## src/rtl/fetch_stage.sv

```systemverilog
// fetch_stage: RV32I fetch stage with in-order imem requests, instruction buffer and IF/ID register
module fetch_stage #(
  parameter logic [31:0] RESET_PC   = 32'h0000_0000,
  parameter int          IBUF_DEPTH = 4
) (
  input  logic        clk,
  input  logic        rst,
  input  logic        keep,
  input  logic        flush,
  input  logic [31:0] redirect_pc,
  output logic        imem_req,
  output logic [31:0] imem_addr,
  input  logic        imem_gnt,
  input  logic        imem_rvalid,
  input  logic [31:0] imem_rdata,
  output logic [31:0] PC_pype0,
  output logic [31:0] PCp4_pype0,
  output logic [31:0] Instraction_pype,
  output logic        nop_pype0
);
  localparam int AW = $clog2(IBUF_DEPTH);
  localparam int CW = AW + 1;
  localparam logic [31:0] NOP = 32'h0000_0013;
  logic [31:0] fetch_pc_q, fetch_pc_d, resp_pc_q, resp_pc_d;
  logic [CW-1:0] out_cnt_q, out_cnt_d, disc_cnt_q, disc_cnt_d, fifo_cnt_q, fifo_cnt_d;
  logic [AW-1:0] wr_ptr_q, wr_ptr_d, rd_ptr_q, rd_ptr_d;
  logic [31:0] pc_mem_q [IBUF_DEPTH];
  logic [31:0] ins_mem_q [IBUF_DEPTH];
  logic [31:0] pc_q, pc_d, pcp4_q, pcp4_d, ins_q, ins_d;
  logic nop_q, nop_d;
  logic fire, rv, push, pop, hold;

  // a request is only issued if its response is guaranteed a buffer slot
  assign imem_req  = rst && !flush && ((int'(out_cnt_q) + int'(fifo_cnt_q)) < IBUF_DEPTH);
  assign imem_addr = fetch_pc_q;
  assign PC_pype0         = pc_q;
  assign PCp4_pype0       = pcp4_q;
  assign Instraction_pype = ins_q;
  assign nop_pype0        = nop_q;

  // handshake bookkeeping, buffer pointers and next IF/ID contents
  always_comb begin
    fire = imem_req && imem_gnt;
    rv   = imem_rvalid && (out_cnt_q != '0);
    push = rv && !flush && (disc_cnt_q == '0);
    pop  = !flush && !keep && (fifo_cnt_q != '0);
    hold = keep && !flush;
    fetch_pc_d = flush ? redirect_pc : (fire ? fetch_pc_q + 32'd4 : fetch_pc_q);
    resp_pc_d  = flush ? redirect_pc : (push ? resp_pc_q + 32'd4 : resp_pc_q);
    out_cnt_d  = out_cnt_q + CW'(fire) - CW'(rv);
    disc_cnt_d = flush ? out_cnt_q - CW'(rv) : disc_cnt_q - CW'(rv && (disc_cnt_q != '0));
    fifo_cnt_d = flush ? '0 : fifo_cnt_q + CW'(push) - CW'(pop);
    wr_ptr_d   = flush ? '0 : wr_ptr_q + AW'(push);
    rd_ptr_d   = flush ? '0 : rd_ptr_q + AW'(pop);
    pc_d   = pop ? pc_mem_q[rd_ptr_q] : pc_q;
    pcp4_d = pop ? pc_mem_q[rd_ptr_q] + 32'd4 : pcp4_q;
    ins_d  = hold ? ins_q : (pop ? ins_mem_q[rd_ptr_q] : NOP);
    nop_d  = hold ? nop_q : !pop;
  end

  // state registers with synchronous active-low reset
  always_ff @(posedge clk) begin
    if (!rst) begin
      fetch_pc_q <= RESET_PC;
      resp_pc_q  <= RESET_PC;
      out_cnt_q  <= '0;
      disc_cnt_q <= '0;
      fifo_cnt_q <= '0;
      wr_ptr_q   <= '0;
      rd_ptr_q   <= '0;
      pc_q       <= '0;
      pcp4_q     <= '0;
      ins_q      <= NOP;
      nop_q      <= 1'b1;
    end else begin
      fetch_pc_q <= fetch_pc_d;
      resp_pc_q  <= resp_pc_d;
      out_cnt_q  <= out_cnt_d;
      disc_cnt_q <= disc_cnt_d;
      fifo_cnt_q <= fifo_cnt_d;
      wr_ptr_q   <= wr_ptr_d;
      rd_ptr_q   <= rd_ptr_d;
      pc_q       <= pc_d;
      pcp4_q     <= pcp4_d;
      ins_q      <= ins_d;
      nop_q      <= nop_d;
    end
  end

  // buffer storage; contents are meaningless outside the valid window so no reset
  always_ff @(posedge clk) begin
    if (rst && push) begin
      pc_mem_q[wr_ptr_q]  <= resp_pc_q;
      ins_mem_q[wr_ptr_q] <= imem_rdata;
    end
  end
endmodule
```

## config.mk

```make
export PLATFORM = ihp-sg13g2
export DESIGN_NAME = fetch_stage
export DESIGN_NICKNAME = d
export VERILOG_FILES = /design/src/rtl/fetch_stage.sv
export SDC_FILE = /design/constraint.sdc
export NUM_CORES = 1
export LEC_CHECK = 0
export BUFFER_PORTS_ARGS = -buffer_cell sg13g2_buf_1
export CAP_MARGIN = 20
export CORE_MARGIN = 24
export CORE_UTILIZATION = 35
export DETAILED_ROUTE_END_ITERATION = 10
export PLACE_DENSITY_LB_ADDON = 0.08
export RECOVER_POWER = 100
export REMOVE_ABC_BUFFERS = 1
export SYNTH_ARGS = -nofsm -noshare
export SYNTH_HDL_FRONTEND = slang
export SYNTH_SLANG_ARGS = --single-unit
```

## constraint.sdc

```tcl
create_clock -name clk -period 4.8 [get_ports clk]
set_clock_uncertainty 0.1 [all_clocks]
set_input_delay 0.48 -clock clk [delete_from_list [all_inputs] [get_ports clk]]
set_output_delay 0.48 -clock clk [all_outputs]
set_load 0.05 [all_outputs]
```

## ihp-sg13g2_excerpts/config.mk

```make
# From ihp-sg13g2/config.mk (excerpt)
# The design's config.mk overrides what is set with ?=.
export DONT_USE_CELLS += \
sg13g2_lgcp_1 \
sg13g2_sighold \
sg13g2_slgcp_1 \
sg13g2_dfrbp_2
export MIN_ROUTING_LAYER    ?= Metal2
export MAX_ROUTING_LAYER    ?= Metal5
```

## ihp-sg13g2_excerpts/tech.lef

```lef
# From ihp-sg13g2/lef/sg13g2_tech.lef (excerpt)
LAYER Metal2
  TYPE ROUTING ;
  DIRECTION VERTICAL ;
  PITCH 0.48 ;
  WIDTH 0.20 ;
END Metal2
LAYER Metal3
  TYPE ROUTING ;
  DIRECTION HORIZONTAL ;
  PITCH 0.42 ;
  WIDTH 0.20 ;
END Metal3
LAYER Metal4
  TYPE ROUTING ;
  DIRECTION VERTICAL ;
  PITCH 0.48 ;
  WIDTH 0.20 ;
END Metal4
LAYER Metal5
  TYPE ROUTING ;
  DIRECTION HORIZONTAL ;
  PITCH 0.42 ;
  WIDTH 0.20 ;
END Metal5
# From ihp-sg13g2/lef/sg13g2_stdcell.lef (excerpt)
SITE CoreSite
  CLASS CORE ;
  SIZE 0.48 BY 3.78 ;
END CoreSite
```

## ihp-sg13g2_excerpts/setRC.tcl

```tcl
# From ihp-sg13g2/setRC.tcl (excerpt)
# kohm/um and pF/um, for estimates until the routed wires are extracted.
set_layer_rc -layer Metal2 -resistance 2.53519E-03 -capacitance 1.69121E-04
set_layer_rc -layer Metal3 -resistance 1.54329E-03 -capacitance 1.82832E-04
set_layer_rc -layer Metal4 -resistance 6.31424E-04 -capacitance 1.66454E-04
set_layer_rc -layer Metal5 -resistance 6.84051E-04 -capacitance 8.57431E-05
set_wire_rc -signal -resistance 2.07259E-03 -capacitance 1.73072E-04
set_wire_rc -clock -resistance 2.48603E-03 -capacitance 1.44812E-04
```

## ihp-sg13g2_excerpts/cells.lib

```liberty
/* Parts of the Liberty data used for synthesis and timing (excerpt, values as in the source). It
   holds, for a selection of cell families, the type with the most instances after synthesis (run
   1). It also covers part of the worst setup path after layout (run 1). Delay tables are given for
   some arcs of that path, cut to the rows and columns near its slews and loads. Where several
   tables fit an arc's edges, the slowest sets its delay; tables that set no delay on this path are
   left out. Further tables are examples, with their first few index points only. Other cells,
   attributes and tables are omitted. */
/* ihp-sg13g2/lib/sg13g2_stdcell_typ_1p20V_25C.lib */
library (sg13g2_stdcell_typ_1p20V_25C) {
  delay_model : table_lookup;
  capacitive_load_unit (1,pf);
  leakage_power_unit : "1pW";
  time_unit : "1ns";
  voltage_unit : "1V";
  nom_temperature : 25;
  nom_voltage : 1.2;
  operating_conditions (sg13g2_stdcell_typ_1p20V_25C) {
    process : 1;
    temperature : 25;
    voltage : 1.2;
  }
  power_lut_template (POWER_7x7ds1) {
    variable_1 : input_transition_time;
    variable_2 : total_output_net_capacitance;
  }
  lu_table_template (TIMING_DELAY_7x7ds1) {
    variable_1 : input_net_transition;
    variable_2 : total_output_net_capacitance;
  }
  power_lut_template (passive_POWER_7x1ds1) {
    variable_1 : input_transition_time;
  }
  cell (sg13g2_a21oi_1) {
    area : 9.072;
    cell_leakage_power : 114.477;
    pin (Y) {
      direction : "output";
      function : "!((A1*A2)+B1)";
      max_capacitance : 0.3;
    }
    pin (A1) {
      direction : "input";
      capacitance : 0.00301392;
      rise_capacitance : 0.00298592;
      fall_capacitance : 0.00304192;
    }
    pin (A2) {
      direction : "input";
      capacitance : 0.00304949;
      rise_capacitance : 0.00309582;
      fall_capacitance : 0.00300316;
    }
    pin (B1) {
      direction : "input";
      capacitance : 0.00287829;
      rise_capacitance : 0.0029488;
      fall_capacitance : 0.00280779;
    }
  }
  cell (sg13g2_buf_1) {
    area : 7.2576;
    pin (X) {
      direction : "output";
      function : "A";
      max_capacitance : 0.3;
      timing () {
        related_pin : "A";
        timing_sense : positive_unate;
        timing_type : combinational;
        cell_rise (TIMING_DELAY_7x7ds1) {
          index_1 ("0.0186, 0.0966, 0.174, 0.3294");
          index_2 ("0.0234, 0.039, 0.0648, 0.108");
          values ( \
            "0.115315, 0.158891, 0.230819, 0.350969", \
            "0.149228, 0.192875, 0.26469, 0.385024", \
            "0.170779, 0.214343, 0.286279, 0.406452", \
            "0.202704, 0.246186, 0.317797, 0.437829" \
          );
        }
      }
    }
    pin (A) {
      direction : "input";
      capacitance : 0.00226339;
      rise_capacitance : 0.00229273;
      fall_capacitance : 0.00223405;
    }
  }
  cell (sg13g2_dfrbpq_1) {
    area : 48.9888;
    cell_leakage_power : 510.516;
    pin (Q) {
      direction : "output";
      function : "IQ";
      max_capacitance : 0.3;
      timing () {
        related_pin : "CLK";
        timing_sense : non_unate;
        timing_type : rising_edge;
        cell_rise (TIMING_DELAY_7x7ds1) {
          index_1 ("0.0186, 0.0966, 0.174");
          index_2 ("0.039, 0.0648");
          values ( \
            "0.264872, 0.336742", \
            "0.303134, 0.374646", \
            "0.328671, 0.400172" \
          );
        }
      }
    }
    pin (CLK) {
      direction : "input";
      capacitance : 0.00276968;
      rise_capacitance : 0.00296935;
      fall_capacitance : 0.00253673;
      internal_power () {
        rise_power (passive_POWER_7x1ds1) {
          index_1 ("0.0186, 0.0966, 0.174");
          values ( \
            "0.0110468, 0.0106605, 0.0106869" \
          );
        }
      }
    }
    pin (D) {
      direction : "input";
      capacitance : 0.00141962;
      rise_capacitance : 0.00140953;
      fall_capacitance : 0.00142972;
    }
    pin (RESET_B) {
      direction : "input";
      capacitance : 0.00508666;
      rise_capacitance : 0.00509659;
      fall_capacitance : 0.00507838;
    }
    ff (IQ,IQN) {
      clear : "RESET_B'";
      clocked_on : "CLK";
      next_state : "D";
    }
  }
  cell (sg13g2_mux2_1) {
    area : 18.144;
    cell_leakage_power : 246.339;
    pin (X) {
      direction : "output";
      function : "(!S*A0)+(S*A1)";
      max_capacitance : 0.3;
      internal_power () {
        related_pin : "S";
        rise_power (POWER_7x7ds1) {
          index_1 ("0.0186, 0.0966, 0.174");
          index_2 ("0.001, 0.0234, 0.039");
          values ( \
            "0.00907677, 0.00945737, 0.00948487", \
            "0.00898543, 0.00934673, 0.00940513", \
            "0.00895423, 0.00924473, 0.00930633" \
          );
        }
      }
    }
    pin (A0) {
      direction : "input";
      capacitance : 0.00278055;
      rise_capacitance : 0.00282301;
      fall_capacitance : 0.00273808;
    }
    pin (A1) {
      direction : "input";
      capacitance : 0.00288461;
      rise_capacitance : 0.0029269;
      fall_capacitance : 0.00284232;
    }
    pin (S) {
      direction : "input";
      capacitance : 0.00505031;
      rise_capacitance : 0.00509659;
      fall_capacitance : 0.00500403;
    }
  }
  cell (sg13g2_mux4_1) {
    area : 38.1024;
    pin (X) {
      direction : "output";
      function : "(A0*(!S0*!S1))+(A1*(S0*!S1))+(A2*(!S0*S1))+(A3*(S0*S1))";
      max_capacitance : 0.3;
      timing () {
        related_pin : "S0";
        timing_sense : positive_unate;
        timing_type : combinational;
        when : "(!A2 * A3 * S1)";
        cell_rise (TIMING_DELAY_7x7ds1) {
          index_1 ("0.3294, 0.6408, 1.263");
          index_2 ("0.001, 0.0234");
          values ( \
            "0.230923, 0.317411", \
            "0.294302, 0.388551", \
            "0.379656, 0.490892" \
          );
        }
      }
    }
    pin (A0) {
      direction : "input";
      capacitance : 0.0027824;
      rise_capacitance : 0.00282588;
      fall_capacitance : 0.00273892;
    }
    pin (A1) {
      direction : "input";
      capacitance : 0.00275974;
      rise_capacitance : 0.00280055;
      fall_capacitance : 0.00271894;
    }
    pin (A2) {
      direction : "input";
      capacitance : 0.00278105;
      rise_capacitance : 0.0028228;
      fall_capacitance : 0.0027393;
    }
    pin (A3) {
      direction : "input";
      capacitance : 0.00284281;
      rise_capacitance : 0.00288339;
      fall_capacitance : 0.00280222;
    }
    pin (S0) {
      direction : "input";
      capacitance : 0.00824878;
      rise_capacitance : 0.00983066;
      fall_capacitance : 0.0066669;
    }
    pin (S1) {
      direction : "input";
      capacitance : 0.00501805;
      rise_capacitance : 0.0050733;
      fall_capacitance : 0.0049628;
    }
  }
  cell (sg13g2_nand4_1) {
    area : 10.8864;
    pin (Y) {
      direction : "output";
      function : "!(A*B*C*D)";
      max_capacitance : 0.3;
      timing () {
        related_pin : "B";
        timing_sense : negative_unate;
        timing_type : combinational;
        cell_fall (TIMING_DELAY_7x7ds1) {
          index_1 ("0.174, 0.3294, 0.6408, 1.263");
          index_2 ("0.001, 0.0234, 0.039");
          values ( \
            "0.115536, 0.311595, 0.435433", \
            "0.142168, 0.366828, 0.495835", \
            "0.179651, 0.458491, 0.602686", \
            "0.235331, 0.597597, 0.774187" \
          );
        }
      }
    }
    pin (A) {
      direction : "input";
      capacitance : 0.00287103;
      rise_capacitance : 0.00290247;
      fall_capacitance : 0.00283958;
    }
    pin (B) {
      direction : "input";
      capacitance : 0.00301034;
      rise_capacitance : 0.00310698;
      fall_capacitance : 0.00291369;
    }
    pin (C) {
      direction : "input";
      capacitance : 0.00302907;
      rise_capacitance : 0.00313842;
      fall_capacitance : 0.00291972;
    }
    pin (D) {
      direction : "input";
      capacitance : 0.00299934;
      rise_capacitance : 0.00312127;
      fall_capacitance : 0.00287742;
    }
  }
  cell (sg13g2_nor4_1) {
    area : 10.8864;
    pin (Y) {
      direction : "output";
      function : "!(A+B+C+D)";
      max_capacitance : 0.3;
      timing () {
        related_pin : "C";
        timing_sense : negative_unate;
        timing_type : combinational;
        cell_rise (TIMING_DELAY_7x7ds1) {
          index_1 ("0.0186, 0.0966, 0.174");
          index_2 ("0.0234, 0.039");
          values ( \
            "0.364548, 0.54786", \
            "0.390387, 0.574334", \
            "0.414868, 0.598958" \
          );
        }
      }
    }
    pin (A) {
      direction : "input";
      capacitance : 0.00298675;
      rise_capacitance : 0.0029524;
      fall_capacitance : 0.00302109;
    }
    pin (B) {
      direction : "input";
      capacitance : 0.003003;
      rise_capacitance : 0.00299387;
      fall_capacitance : 0.00301212;
    }
    pin (C) {
      direction : "input";
      capacitance : 0.00297233;
      rise_capacitance : 0.00298617;
      fall_capacitance : 0.00295848;
    }
    pin (D) {
      direction : "input";
      capacitance : 0.00283259;
      rise_capacitance : 0.00292446;
      fall_capacitance : 0.00274073;
    }
  }
}
```

### The excerpt's cells in the synthesized netlist (run 1)

Instances and area:

| cell type | count | area of all instances (sq um) |
|---|---|---|
| dfrbpq_1 | 426 | 20,869.2 |
| mux2_1 | 258 | 4,681.2 |
| a21oi_1 | 128 | 1,161.2 |
| buf_1 | 112 | 812.9 |
| mux4_1 | 64 | 2,438.6 |
| nand4_1 | 24 | 261.3 |
| nor4_1 | 10 | 108.9 |
| other types (26) | 690 | 6,916.8 |
| total | 1,712 | 37,249.9 |

### Cell delays on the worst setup path of the routed design (run 1)

Extracted parasitics: loads include the wires, and delays are computed at the effective capacitance, not at the whole load.

| start of the path | value |
|---|---|
| path kind | register to register |
| launch clock arrival | 0.2903 ns |

Arcs:

| cell type | arc | edge in and out | wire delay to the input (ns) | input transition (ns) | load (pF) | arc delay (ns) | arrival at the output (ns) |
|---|---|---|---|---|---|---|---|
| dfrbpq_1 | CLK -> Q | rise -> rise | 0.0000 | 0.0256 | 0.0517 | 0.3034 | 0.5937 |
| buf_1 | A -> X | rise -> rise | 0.0005 | 0.2140 | 0.0376 | 0.2183 | 0.8125 |
| buf_1 | A -> X | rise -> rise | 0.0006 | 0.1591 | 0.0772 | 0.3151 | 1.1283 |
| buf_1 | A -> X | rise -> rise | 0.0003 | 0.3174 | 0.0934 | 0.3940 | 1.5226 |
| mux4_1 | S0 -> X | rise -> rise | 0.0013 | 0.3825 | 0.0223 | 0.3253 | 1.8491 |
| nand3_1 | B -> Y | rise -> fall | 0.0002 | 0.1165 | 0.0179 | 0.1949 | 2.0442 |
| nor4_1 | C -> Y | fall -> rise | 0.0003 | 0.1725 | 0.0336 | 0.5336 | 2.5781 |
| nand4_1 | B -> Y | rise -> fall | 0.0012 | 0.5973 | 0.0056 | 0.2303 | 2.8096 |
| xor2_1 | B -> X | fall -> fall | 0.0000 | 0.1724 | 0.0059 | 0.1470 | 2.9566 |
| a21oi_1 | A2 -> Y | fall -> rise | 0.0001 | 0.0784 | 0.0023 | 0.0842 | 3.0409 |

| end of the path | value |
|---|---|
| data arrival time | 3.0409 ns |
| data required time | 4.8658 ns |
| setup slack | 1.8249 ns |

==> summary.md, run 1 <==
| Metric | Value |
|---|---|
| # rows | 85 |
| Tap cells | 0 |
| Multiplexer share of the synthesized area | 0.1911 |
| Max-cap violations | 0 |
| Layout Nets | 2421 |
| Drt wl/cell | 31.82 um |
| Longest Clk Path Bufs | 3 |
| Complex-gate fraction of the synthesized area | 0.06089 |
| Tot GR Track Use | 0.06941 |
| Total length of routed Metal3 wires | between 30000 and 40000 um |
| Via count | about 13000 |
| WP buf/inv | 3 |
| Slew Viols, Final | 0 |
| CP max FO | 7 |
| Share of layout cells above drive strength 1 | 0.02849 |
| Synth Register Bits | 426 |
| Crit start category | flip-flop |
| TritonCTS clock tree | built |
| Clock root buffer | buf_16 |
| Post-Syn Area per Cell | roughly 22 um2 |
| Layout Cells excl Fill | ~2400 |
| YS warnings | 1 |
| Layout area overhead | 17.34% |
| Initial DRC count | 463 |
| RSZ-0062 raised after global routing | false |
| VDD IR max | between 3 and 4 mV |
| Setup crit end kind | flip-flop |
| Gpl congestion | 0.5040 |
| Cell Area, Synth | roughly 37000 um2 |
| Core area | 104700 um2 |
| Die ar. | ~140000 um2 |
| H-tree level count | 3 |
| Antenna Violating Nets Remaining | 0 |
| Pleak | about 4 uW |
| Crit path DAT | between 3 and 4 ns |
| Wl on Metal2 | between 30000 and 40000 um |
| Fillers | around 6300 |
| Crit path from | rd_ptr_q[0] |
| Pwr dens | approximately 200 nW/um2 |
| Final core utilization | 0.4174 |
| Sinks on the clock net | around 430 |
| Final setup violation count | 0 |
| Multi-input combinational cell area | about 14000 um2 |
| Crit-path slowest cell | nor4_1 |
| Reg-to-Reg Start | rd_ptr_q[0] |
| # hold bufs at CTS | 0 |
| Worst rel slew slack | 0.6744 |
| Post-Place Cells | ~2300 |
| Die Y | 374.2 um |
| Total grt overflow | 0 |
| CP required | between 4 and 5 ns |
| Post-route cell area | ~44000 um2 |
| Largest net degree at the start of global routing | 9 |
| Combinational family with the most area after synthesis | multiplexers |
| DRC violations left | 0 |
| Max-fanout violation count | 0 |
| Worst skew pair latency | ~0.29 ns |
| Post-Syn Instances | roughly 1700 |
| Min-delay worst type | flip-flop to flip-flop |
| Post-CTS sizing | 0 |
| Final Critical Period | about 3 ns |
| Final wirelength | between 70000 and 80000 um |
| Period utilization | 0.6198 |
| Initial antenna violation count | 0 |
| Clock-pin slew on the worst setup and hold paths | 0.03 ns |
| Worst-path cell chain | buf_1, buf_1, buf_1, mux4_1, nand3_1, nor4_1, nand4_1, xor2_1, a21oi_1 |
| TritonCTS Buffers | 63 |
| Metal4 Wirelength | approximately 580 um |
| Antenna Cells | 0 |
| First drt pass iteration count | 4 |
| Distinct cells, synth | 33 |
| Vias in the first global route | about 15000 |
| Initial Util | 0.3557 |
| Min Hold Slack | 0.1942 ns |
| Post-synthesis xor/xnor area fraction | 0.02572 |
| Critical path's largest stage delay | ~0.53 ns |
| Fin. Hold Viols | 0 |
| # Post-CTS Setup Buffers | 0 |
| CP Class | flip-flop to flip-flop |
| Post-Route Setup TNS | 0 ns |
| Most common cell on crit path | buf_1 |
| Hpwl dp | between 50000 and 60000 um |
| Reg area | roughly 21000 um2 |
| Vias per cell | between 5 and 6 |
| First-pass GRT wire length | between 100000 and 150000 um |
| Area post-placement | 40830 um2 |
| Die width | approximately 370 um |
| Synthesized-area fraction occupied by and/or/nand/nor cells | 0.1012 |
| Port bufs | a little under 200 |
| Register area share after synthesis | 0.5602 |
| Crit path max-delay family | simple AND/OR/NAND/NOR gates |
| Hold Path Origin | PC_pype0[5] |
| IO Count | 200 |
| Worst Tran Pin Value | slightly above 0.8 ns |
| Peak Freq | 0.3361 GHz |
| Status | complete, no violations |
==> synthesized netlist by cell type (all sizes together) <==
cell type  count  share of area
a21o           4         0.0014
a21oi        128          0.031
a221oi         1        0.00039
a22oi         40          0.012
and2          29         0.0071
and3           9         0.0031
and4          16         0.0062
buf          209          0.057
dfrbpq       426           0.56
inv           22         0.0032
mux2         258           0.13
mux4          64          0.065
nand2        124          0.024
nand2b         7         0.0017
nand3         37         0.0090
nand4         24         0.0070
nor2         101          0.020
nor2b          6         0.0015
nor3          46          0.012
nor4          17         0.0070
o21ai         67          0.016
or2            3        0.00073
or3            5         0.0017
or4            2        0.00078
tiehi          1        0.00019
xnor2         35          0.014
xor2          31          0.012
==> flip-flops by register name, indices dropped and copies added (netlist names), 30 cells and up <==
signal,flops
ins_mem_q,128
pc_mem_q,128
Instraction_pype,32
PC_pype0,32
imem_addr,31
resp_pc_q,31
PCp4_pype0,30
==> cells in the final DEF (no fill, tap or decap), drive strengths merged, types with 16 or more instances in the layout <==
master,n
inv,22
nor4,17
mux2,258
nor3,46
nor2,101
nand4,24
and2,29
nand3,37
xor2,31
nand2,124
dfrbpq,426
mux4,64
buf,424
xnor2,35
a21oi,128
a22oi,40
and4,16
tiehi,426
o21ai,67
==> final timing paths <==
kind	to	slack (ns)	depth (start not counted)
max	PCp4_pype0[21]	1.82	9
min	PC_pype0[5]	0.19	2
max reg2reg	PCp4_pype0[21]	1.82	9
min reg2reg	PC_pype0[5]	0.19	2
==> routing by layer <==
metal,vias to the layer above,share of wire,track usage
Metal1,7266,-,-
Metal2,6123,0.50,0.1543
Metal3,89,0.49,0.1254
Metal4,0,0.0077,0.0002119
Metal5,-,0,0
==> worst min-delay path, cell delays in order (launching register included) <==
cell and delay [ns]:
dfrbpq_1 0.17, nand2_1 0.03, a21oi_1 0.05
==> report_power, final <==
part | internal, uW | switching (uW)
Clock | 2000 | 1070
Sequential | 5130 | 103
Combinational | 316 | 313
Total | 7450 | 1490
==> layout make-up <==
type | count | area share
Clock buffer | 66 | 0.06849
Timing Repair Buffer | 358 | 0.05944
Sequential cell | 426 | 0.4774
Multi-Input combinational cell | 1054 | 0.3212
Inverter | 22 | 0.002740
Tie cell | 426 | 0.07073
==> through the flow <==
stage          power [uW]  worst slack, ns
5_1_grt              9201            1.624
2_1_floorplan        5722         -0.07820
3_5_place_dp         5913            1.862
4_1_cts              9005            1.877
6_report             8937            1.825
3_3_place_gp         5907            1.947
==> kinds of logic (layout without fill, tap and decap cells) <==
group | Yosys count | count (layout)
AOI/OAI and AO/OA | 240 | 240
xor gates and xnor gates | 66 | 66
buffers and inverters | 231 | 446
DFF | 426 | 426
muxes | 322 | 322
other | 1 | 426
and+or+nand+nor | 426 | 426
Power figures use the tool's default switching activity.
==> run 2, diff against run 1 <==
- clock period: 4.8 -> 2.9 ns (I/O delays scaled with it)
==> run 2 against run 1 <==
  * Final cell count rose by 0.77%
  * Global-route usage about the same
  * Non-clock buffer count increased by 18
  * Setup slack got worse by 1.4 ns
  * Highest routed layer unchanged
  * Die area is the same
  * Register-to-register slack lost 1.4 ns
==> summary.md, run 2 (synthesized netlist as in run 1, its figures left out) <==
| Metric | Value |
|---|---|
| Slew Viols, Final | 0 |
| Max-cap violations | 0 |
| H-tree level count | 3 |
| Layout Cells excl Fill | ~2400 |
| Cells on worst reg2reg path | 8 |
| Clock Power Share | 0.344 |
| Antenna Cells | 0 |
| Via count | roughly 14000 |
| Crit path DAT | 2.51 ns |
| Drt wl/cell | 31.90 um |
| Die Y | between 300 and 400 um |
| Pleak | about 4 uW |
| CP Class | flip-flop to flip-flop |
| DRC violations left | 0 |
| Combinational power share | 0.070 |
| Worst rel slew slack | 0.7612 |
| Reg-to-Reg Start | rd_ptr_q[0] |
| Antenna Violating Nets Remaining | 0 |
| Gpl congestion | about 0.50 |
| Fillers | slightly above 6000 |
| Final setup violation count | 0 |
| Tap cells | 0 |
| Setup crit end kind | flip-flop |
| CP required | 2.97 ns |
| Longest Clk Path Bufs | 3 |
| Layout Nets | 2439 |
| Sinks on the clock net | 426 |
| CP max FO | 8 |
| Worst Tran Pin Value | roughly 0.60 ns |
| CP endpoint | PCp4_pype0[17] |
| Die width | roughly 370 um |
| Reg area | between 20000 and 25000 um2 |
| Min-delay worst type | input port to flip-flop |
| # Post-CTS Setup Buffers | 0 |
| Tot GR Track Use | 0.06971 |
| Total grt overflow | 0 |
| Crit start category | flip-flop |
| Critical path's largest stage delay | 0.37 ns |
| Post-Place Cells | approximately 2300 |
| Clock root buffer | buf_16 |
| Biggest regs | ins_mem_q: 128 flops, pc_mem_q: 128 flops |
| Peak Freq | 0.4092 GHz |
| Cell-internal power | 12330 uW |
| Worst-path cell chain | buf_1, mux4_1, nand4_1, buf_1, nor4_1, nand3_1, xor2_1, a21oi_1 |
| Initial antenna violation count | 0 |
| Layout area overhead | 17.72% |
| Pwr dens | 337.4 nW/um2 |
| TritonCTS Buffers | 63 |
| First-pass GRT wire length | between 100000 and 150000 um |
| Port bufs | ~200 |
| Share of layout cells above drive strength 1 | 0.02911 |
| Core area | approximately 100000 um2 |
| RSZ-0062 raised after global routing | false |
| Tot Pwr | around 15000 uW |
| Initial DRC count | between 500 and 600 |
| Final Critical Period | about 2.4 ns |
| Hpwl dp | 59340 um |
| VDD IR max | ~10 mV |
| Vias in the first global route | between 10000 and 15000 |
| # rows | 85 |
| Vias per cell | roughly 5.7 |
| # hold bufs at CTS | 0 |
| Post-CTS sizing | 0 |
| IO Count | 200 |
| Reg2Reg Setup Slack | between 0.4 and 0.5 ns |
| TritonCTS clock tree | built |
| First drt pass iteration count | 5 |
| Crit path from | rd_ptr_q[0] |
| R2R Path End | PCp4_pype0[17] |
| Crit-path slowest cell | buf_1 |
| Initial Util | 0.3557 |
| Largest net degree at the start of global routing | 9 |
| Period utilization | 0.8426 |
| Psw | between 2000 and 2500 uW |
| Worst skew pair latency | 0.29 ns |
| Multi-input combinational cell area | between 10000 and 15000 um2 |
| Switch share | 0.1667 |
| Die ar. | 140100 um2 |
| Status | complete, no violations |
| Clock-pin slew on the worst setup and hold paths | 0.03 ns |
| Reg power frac | 0.586 |
| Leading cell types in the layout, fill and taps excluded | dfrbpq_1 (426), tiehi (426), buf_1 (375) |
| Fin. Hold Viols | 0 |
| Final wirelength | roughly 76000 um |
| Max-fanout violation count | 0 |
| Most common cell on crit path | buf_1 |
run 2: layout make-up:
type,count,share of cell area
clock buffer,66,0.06827
inverter,22,0.002731
multi-input combinational,1054,0.3204
sequential,426,0.4759
tie,426,0.07050
timing repair buffer,376,0.06227
run 2: routing by layer:
metal / wire, um / part of all wire / global-route usage / vias to the layer above
Metal5: 0 / 0 / 0 / -
Metal4: 735 / 0.0097 / 0.0004237 / 0
Metal3: 36300 / 0.48 / 0.1228 / 112
Metal2: 38560 / 0.51 / 0.1587 / 6143
Metal1: - / - / - / 7316
run 2: worst max-delay path, delay by kind of cell, from the launching register on:
| kind | cells | cell delay, ns |
|---|---|---|
| simple gates | 3 | 0.78 |
| compound gates | 1 | 0.08 |
| mux | 1 | 0.36 |
| flops | 1 | 0.34 |
| xor+xnor | 1 | 0.14 |
| buf+inv | 2 | 0.54 |
run 2: stage by stage:
step / hold slack [ns] / setup TNS, ns / util / area [um2] / setup slack (ns)
CTS: 0.006228 / 0 / 0.4199 / 43980 / 0.5806
floorplan: 0.1625 / -321.21 / - / 38200 / -1.788
global placement: 0.1874 / 0 / 0.3914 / 40980 / 0.5676
detailed placement: 0.1909 / 0 / 0.3914 / 40980 / 0.5217
finish: 0.07806 / 0 / 0.4188 / 43850 / 0.4564
global route: 0.01919 / 0 / 0.4188 / 43850 / 0.2783
run 2: how the worst min path moves through the flow:
stage | start | endpoint | slack (ns) | depth (start not counted)
floorplan | pc_mem_q[3][15] | pc_mem_q[3][15] | 0.16 | 2
global placement | Instraction_pype[30] | Instraction_pype[30] | 0.19 | 2
detailed placement | PC_pype0[25] | PC_pype0[25] | 0.19 | 2
CTS | redirect_pc[0] | resp_pc_q[0] | 0.006 | 3
global route | redirect_pc[1] | imem_addr[1] | 0.02 | 3
finish | redirect_pc[0] | resp_pc_q[0] | 0.08 | 3
run 2: power by group through the flow:
stage                     clock network [uW]  registers [uW]  logic [uW]
after global placement                     0            8740        1040
after detailed placement                   0            8740        1050
after CTS                               5180            8680        1060
final                                   5080            8670        1040
after floorplan                            0            8730         742
after global routing                    5380            8710        1160
==> run 3, diff against run 2 <==
- clock period: 2.9 -> 2.1 ns (I/O delays scaled with it)
==> run 3 against run 2 <==
  * Sequential share of layout area shrank 0.91 points
  * Sequential cell count did not move
  * Global-route usage rose by 0.10 points
  * Setup slack worse by 0.24 ns
  * Critical path depth rose by 1
==> summary.md, run 3 (synthesized netlist as in run 1, its figures left out) <==
| Metric | Value |
|---|---|
| Post-route cell area | ~45000 um2 |
| Antenna Cells | 0 |
| Max-fanout violation count | 0 |
| CP Class | flip-flop to flip-flop |
| H-tree level count | 3 |
| Fin. Hold Viols | 0 |
| Layout Cells excl Fill | 2429 |
| Min Hold Slack | roughly 0.049 ns |
| Layout Nets | ~2500 |
| Final setup violation count | 0 |
| Vias in the first global route | about 15000 |
| TritonCTS Buffers | between 60 and 70 |
| Longest Clk Path Bufs | 3 |
| Die ar. | about 140000 um2 |
| First-pass GRT wire length | between 100000 and 150000 um |
| Final setup margin | 0.2122 ns |
| Crit path DAT | 1.95 ns |
| Initial Util | 0.3557 |
| Crit start category | flip-flop |
| TritonCTS clock tree | built |
| Antenna Violating Nets Remaining | 0 |
| # Post-CTS Setup Buffers | 0 |
| Initial DRC count | 460 |
| Fillers | a little over 6000 |
| DRC violations left | 0 |
| Combinational power share | 0.074 |
| Worst rel slew slack | 0.8086 |
| Die Y | about 370 um |
| Max-cap violations | 0 |
| Worst skew pair latency | just under 0.3 ns |
| Leading cell types in the layout, fill and taps excluded | dfrbpq_1 (426), tiehi (426), buf_1 (374) |
| Drt wl/cell | between 30 and 40 um |
| Peak Freq | approximately 0.53 GHz |
| Biggest regs | ins_mem_q: 128 flops, pc_mem_q: 128 flops |
| Gpl congestion | about 0.50 |
| Share of layout cells above drive strength 1 | 0.04364 |
| Clock Power Share | 0.342 |
| Tap cells | 0 |
| Layout area overhead | 20.02% |
| First drt pass iteration count | 4 |
| Die width | around 370 um |
| Switch share | 0.1664 |
| Period utilization | 0.8989 |
| Status | complete, no violations |
| Port bufs | around 200 |
| Clock-pin slew on the worst setup and hold paths | approximately 0.03 ns |
| Area post-placement | ~41000 um2 |
| Cell-internal power | roughly 17000 uW |
| Total length of routed Metal3 wires | ~36000 um |
| Tot GR Track Use | 0.07071 |
| Wl on Metal2 | 39280 um |
| Via count | 13740 |
| CP required | 2.16 ns |
| Initial antenna violation count | 0 |
| Metal4 Wirelength | 777 um |
| Clock root buffer | buf_16 |
| Sinks on the clock net | 426 |
| # rows | 85 |
| Vias per cell | 5.657 |
| IO Count | 200 |
| Worst Tran Pin Value | 0.4800 ns |
| Reg power frac | 0.584 |
| Pleak | ~4.0 uW |
| RSZ-0062 raised after global routing | false |
| CP max FO | 8 |
| Pwr dens | 458.1 nW/um2 |
| Core area | around 100000 um2 |
| Largest net degree at the start of global routing | 9 |
| Final Critical Period | between 1.5 and 2 ns |
| Hpwl dp | roughly 60000 um |
| Psw | 3407 uW |
| VDD IR max | ~13 mV |
| Min-delay worst type | input port to flip-flop |
| Post-Place Setup Slack | between 0.2 and 0.25 ns |
| Post-Place Cells | 2339 |
| Slew Viols, Final | 0 |
| Setup crit end kind | flip-flop |
| Post-Route Setup TNS | 0 ns |
| Total grt overflow | 0 |
| Final wirelength | between 70000 and 80000 um |
## run 3: cell count changes in the layout (fill, tap and decap cells not counted)
cell / change
buf_1: -1
buf_2: +23
buf_4: +6
buf_8: +7
dlygate4sd3_1: +24
nor4_1: -1
nor4_2: +1
## run 3: final timing paths
kind | start | end | slack (ns) | cells past startpoint
max reg2reg | rd_ptr_q[0] | PCp4_pype0[17] | 0.21 | 9
max | rd_ptr_q[0] | PCp4_pype0[17] | 0.21 | 9
min reg2reg | PC_pype0[19] | PC_pype0[19] | 0.19 | 2
min | redirect_pc[28] | resp_pc_q[28] | 0.05 | 3
## run 3: worst max-delay path, cell delays in order, from the launching register on
cell and delay [ns]:
dfrbpq_1 0.18, buf_4 0.16, buf_8 0.13, mux4_1 0.21
nand4_1 0.12, buf_1 0.16, nor4_1 0.28, nand3_1 0.19
xor2_1 0.14, a21oi_1 0.09
## run 3: final cells by class
type                    count  area [um2]  area share
inverters                  22       119.8    0.002678
flip-flops and latches    426       20870      0.4668
multi-input cells        1054       14060      0.3145
clock buffers              66        2994     0.06696
repair buffers            435        3576     0.07999
tie cells                 426        3092     0.06915
## run 3: layer usage
metal / share of wire / vias up / global-route usage
Metal5: 0.00020 / - / 0
Metal4: 0.010 / 6 / 0.001090
Metal3: 0.48 / 108 / 0.1228
Metal2: 0.51 / 6182 / 0.1625
Metal1: - / 7444 / -
## run 3: metrics by stage
stage,total power (uW),utilization
after floorplan,13080,-
after global placement,13540,0.3961
after detailed placement,13550,0.3961
after CTS,20620,0.4285
after global routing,21080,0.4270
final,20480,0.4270
## run 3: timing repair
action,CTS,global route
hold buffers,24,0
resized for setup,0,0
hold endpoints to repair,42,0
setup endpoints to repair,0,0
## run 3: power by group through the flow
| stage | logic [uW] | registers (uW) | clock network, uW |
|---|---|---|---|
| finish | 1510 | 12000 | 7010 |
| global route | 1670 | 12000 | 7400 |
| CTS | 1530 | 12000 | 7120 |
| detailed placement | 1490 | 12100 | 0 |
| global placement | 1490 | 12100 | 0 |
| floorplan | 1020 | 12100 | 0 |
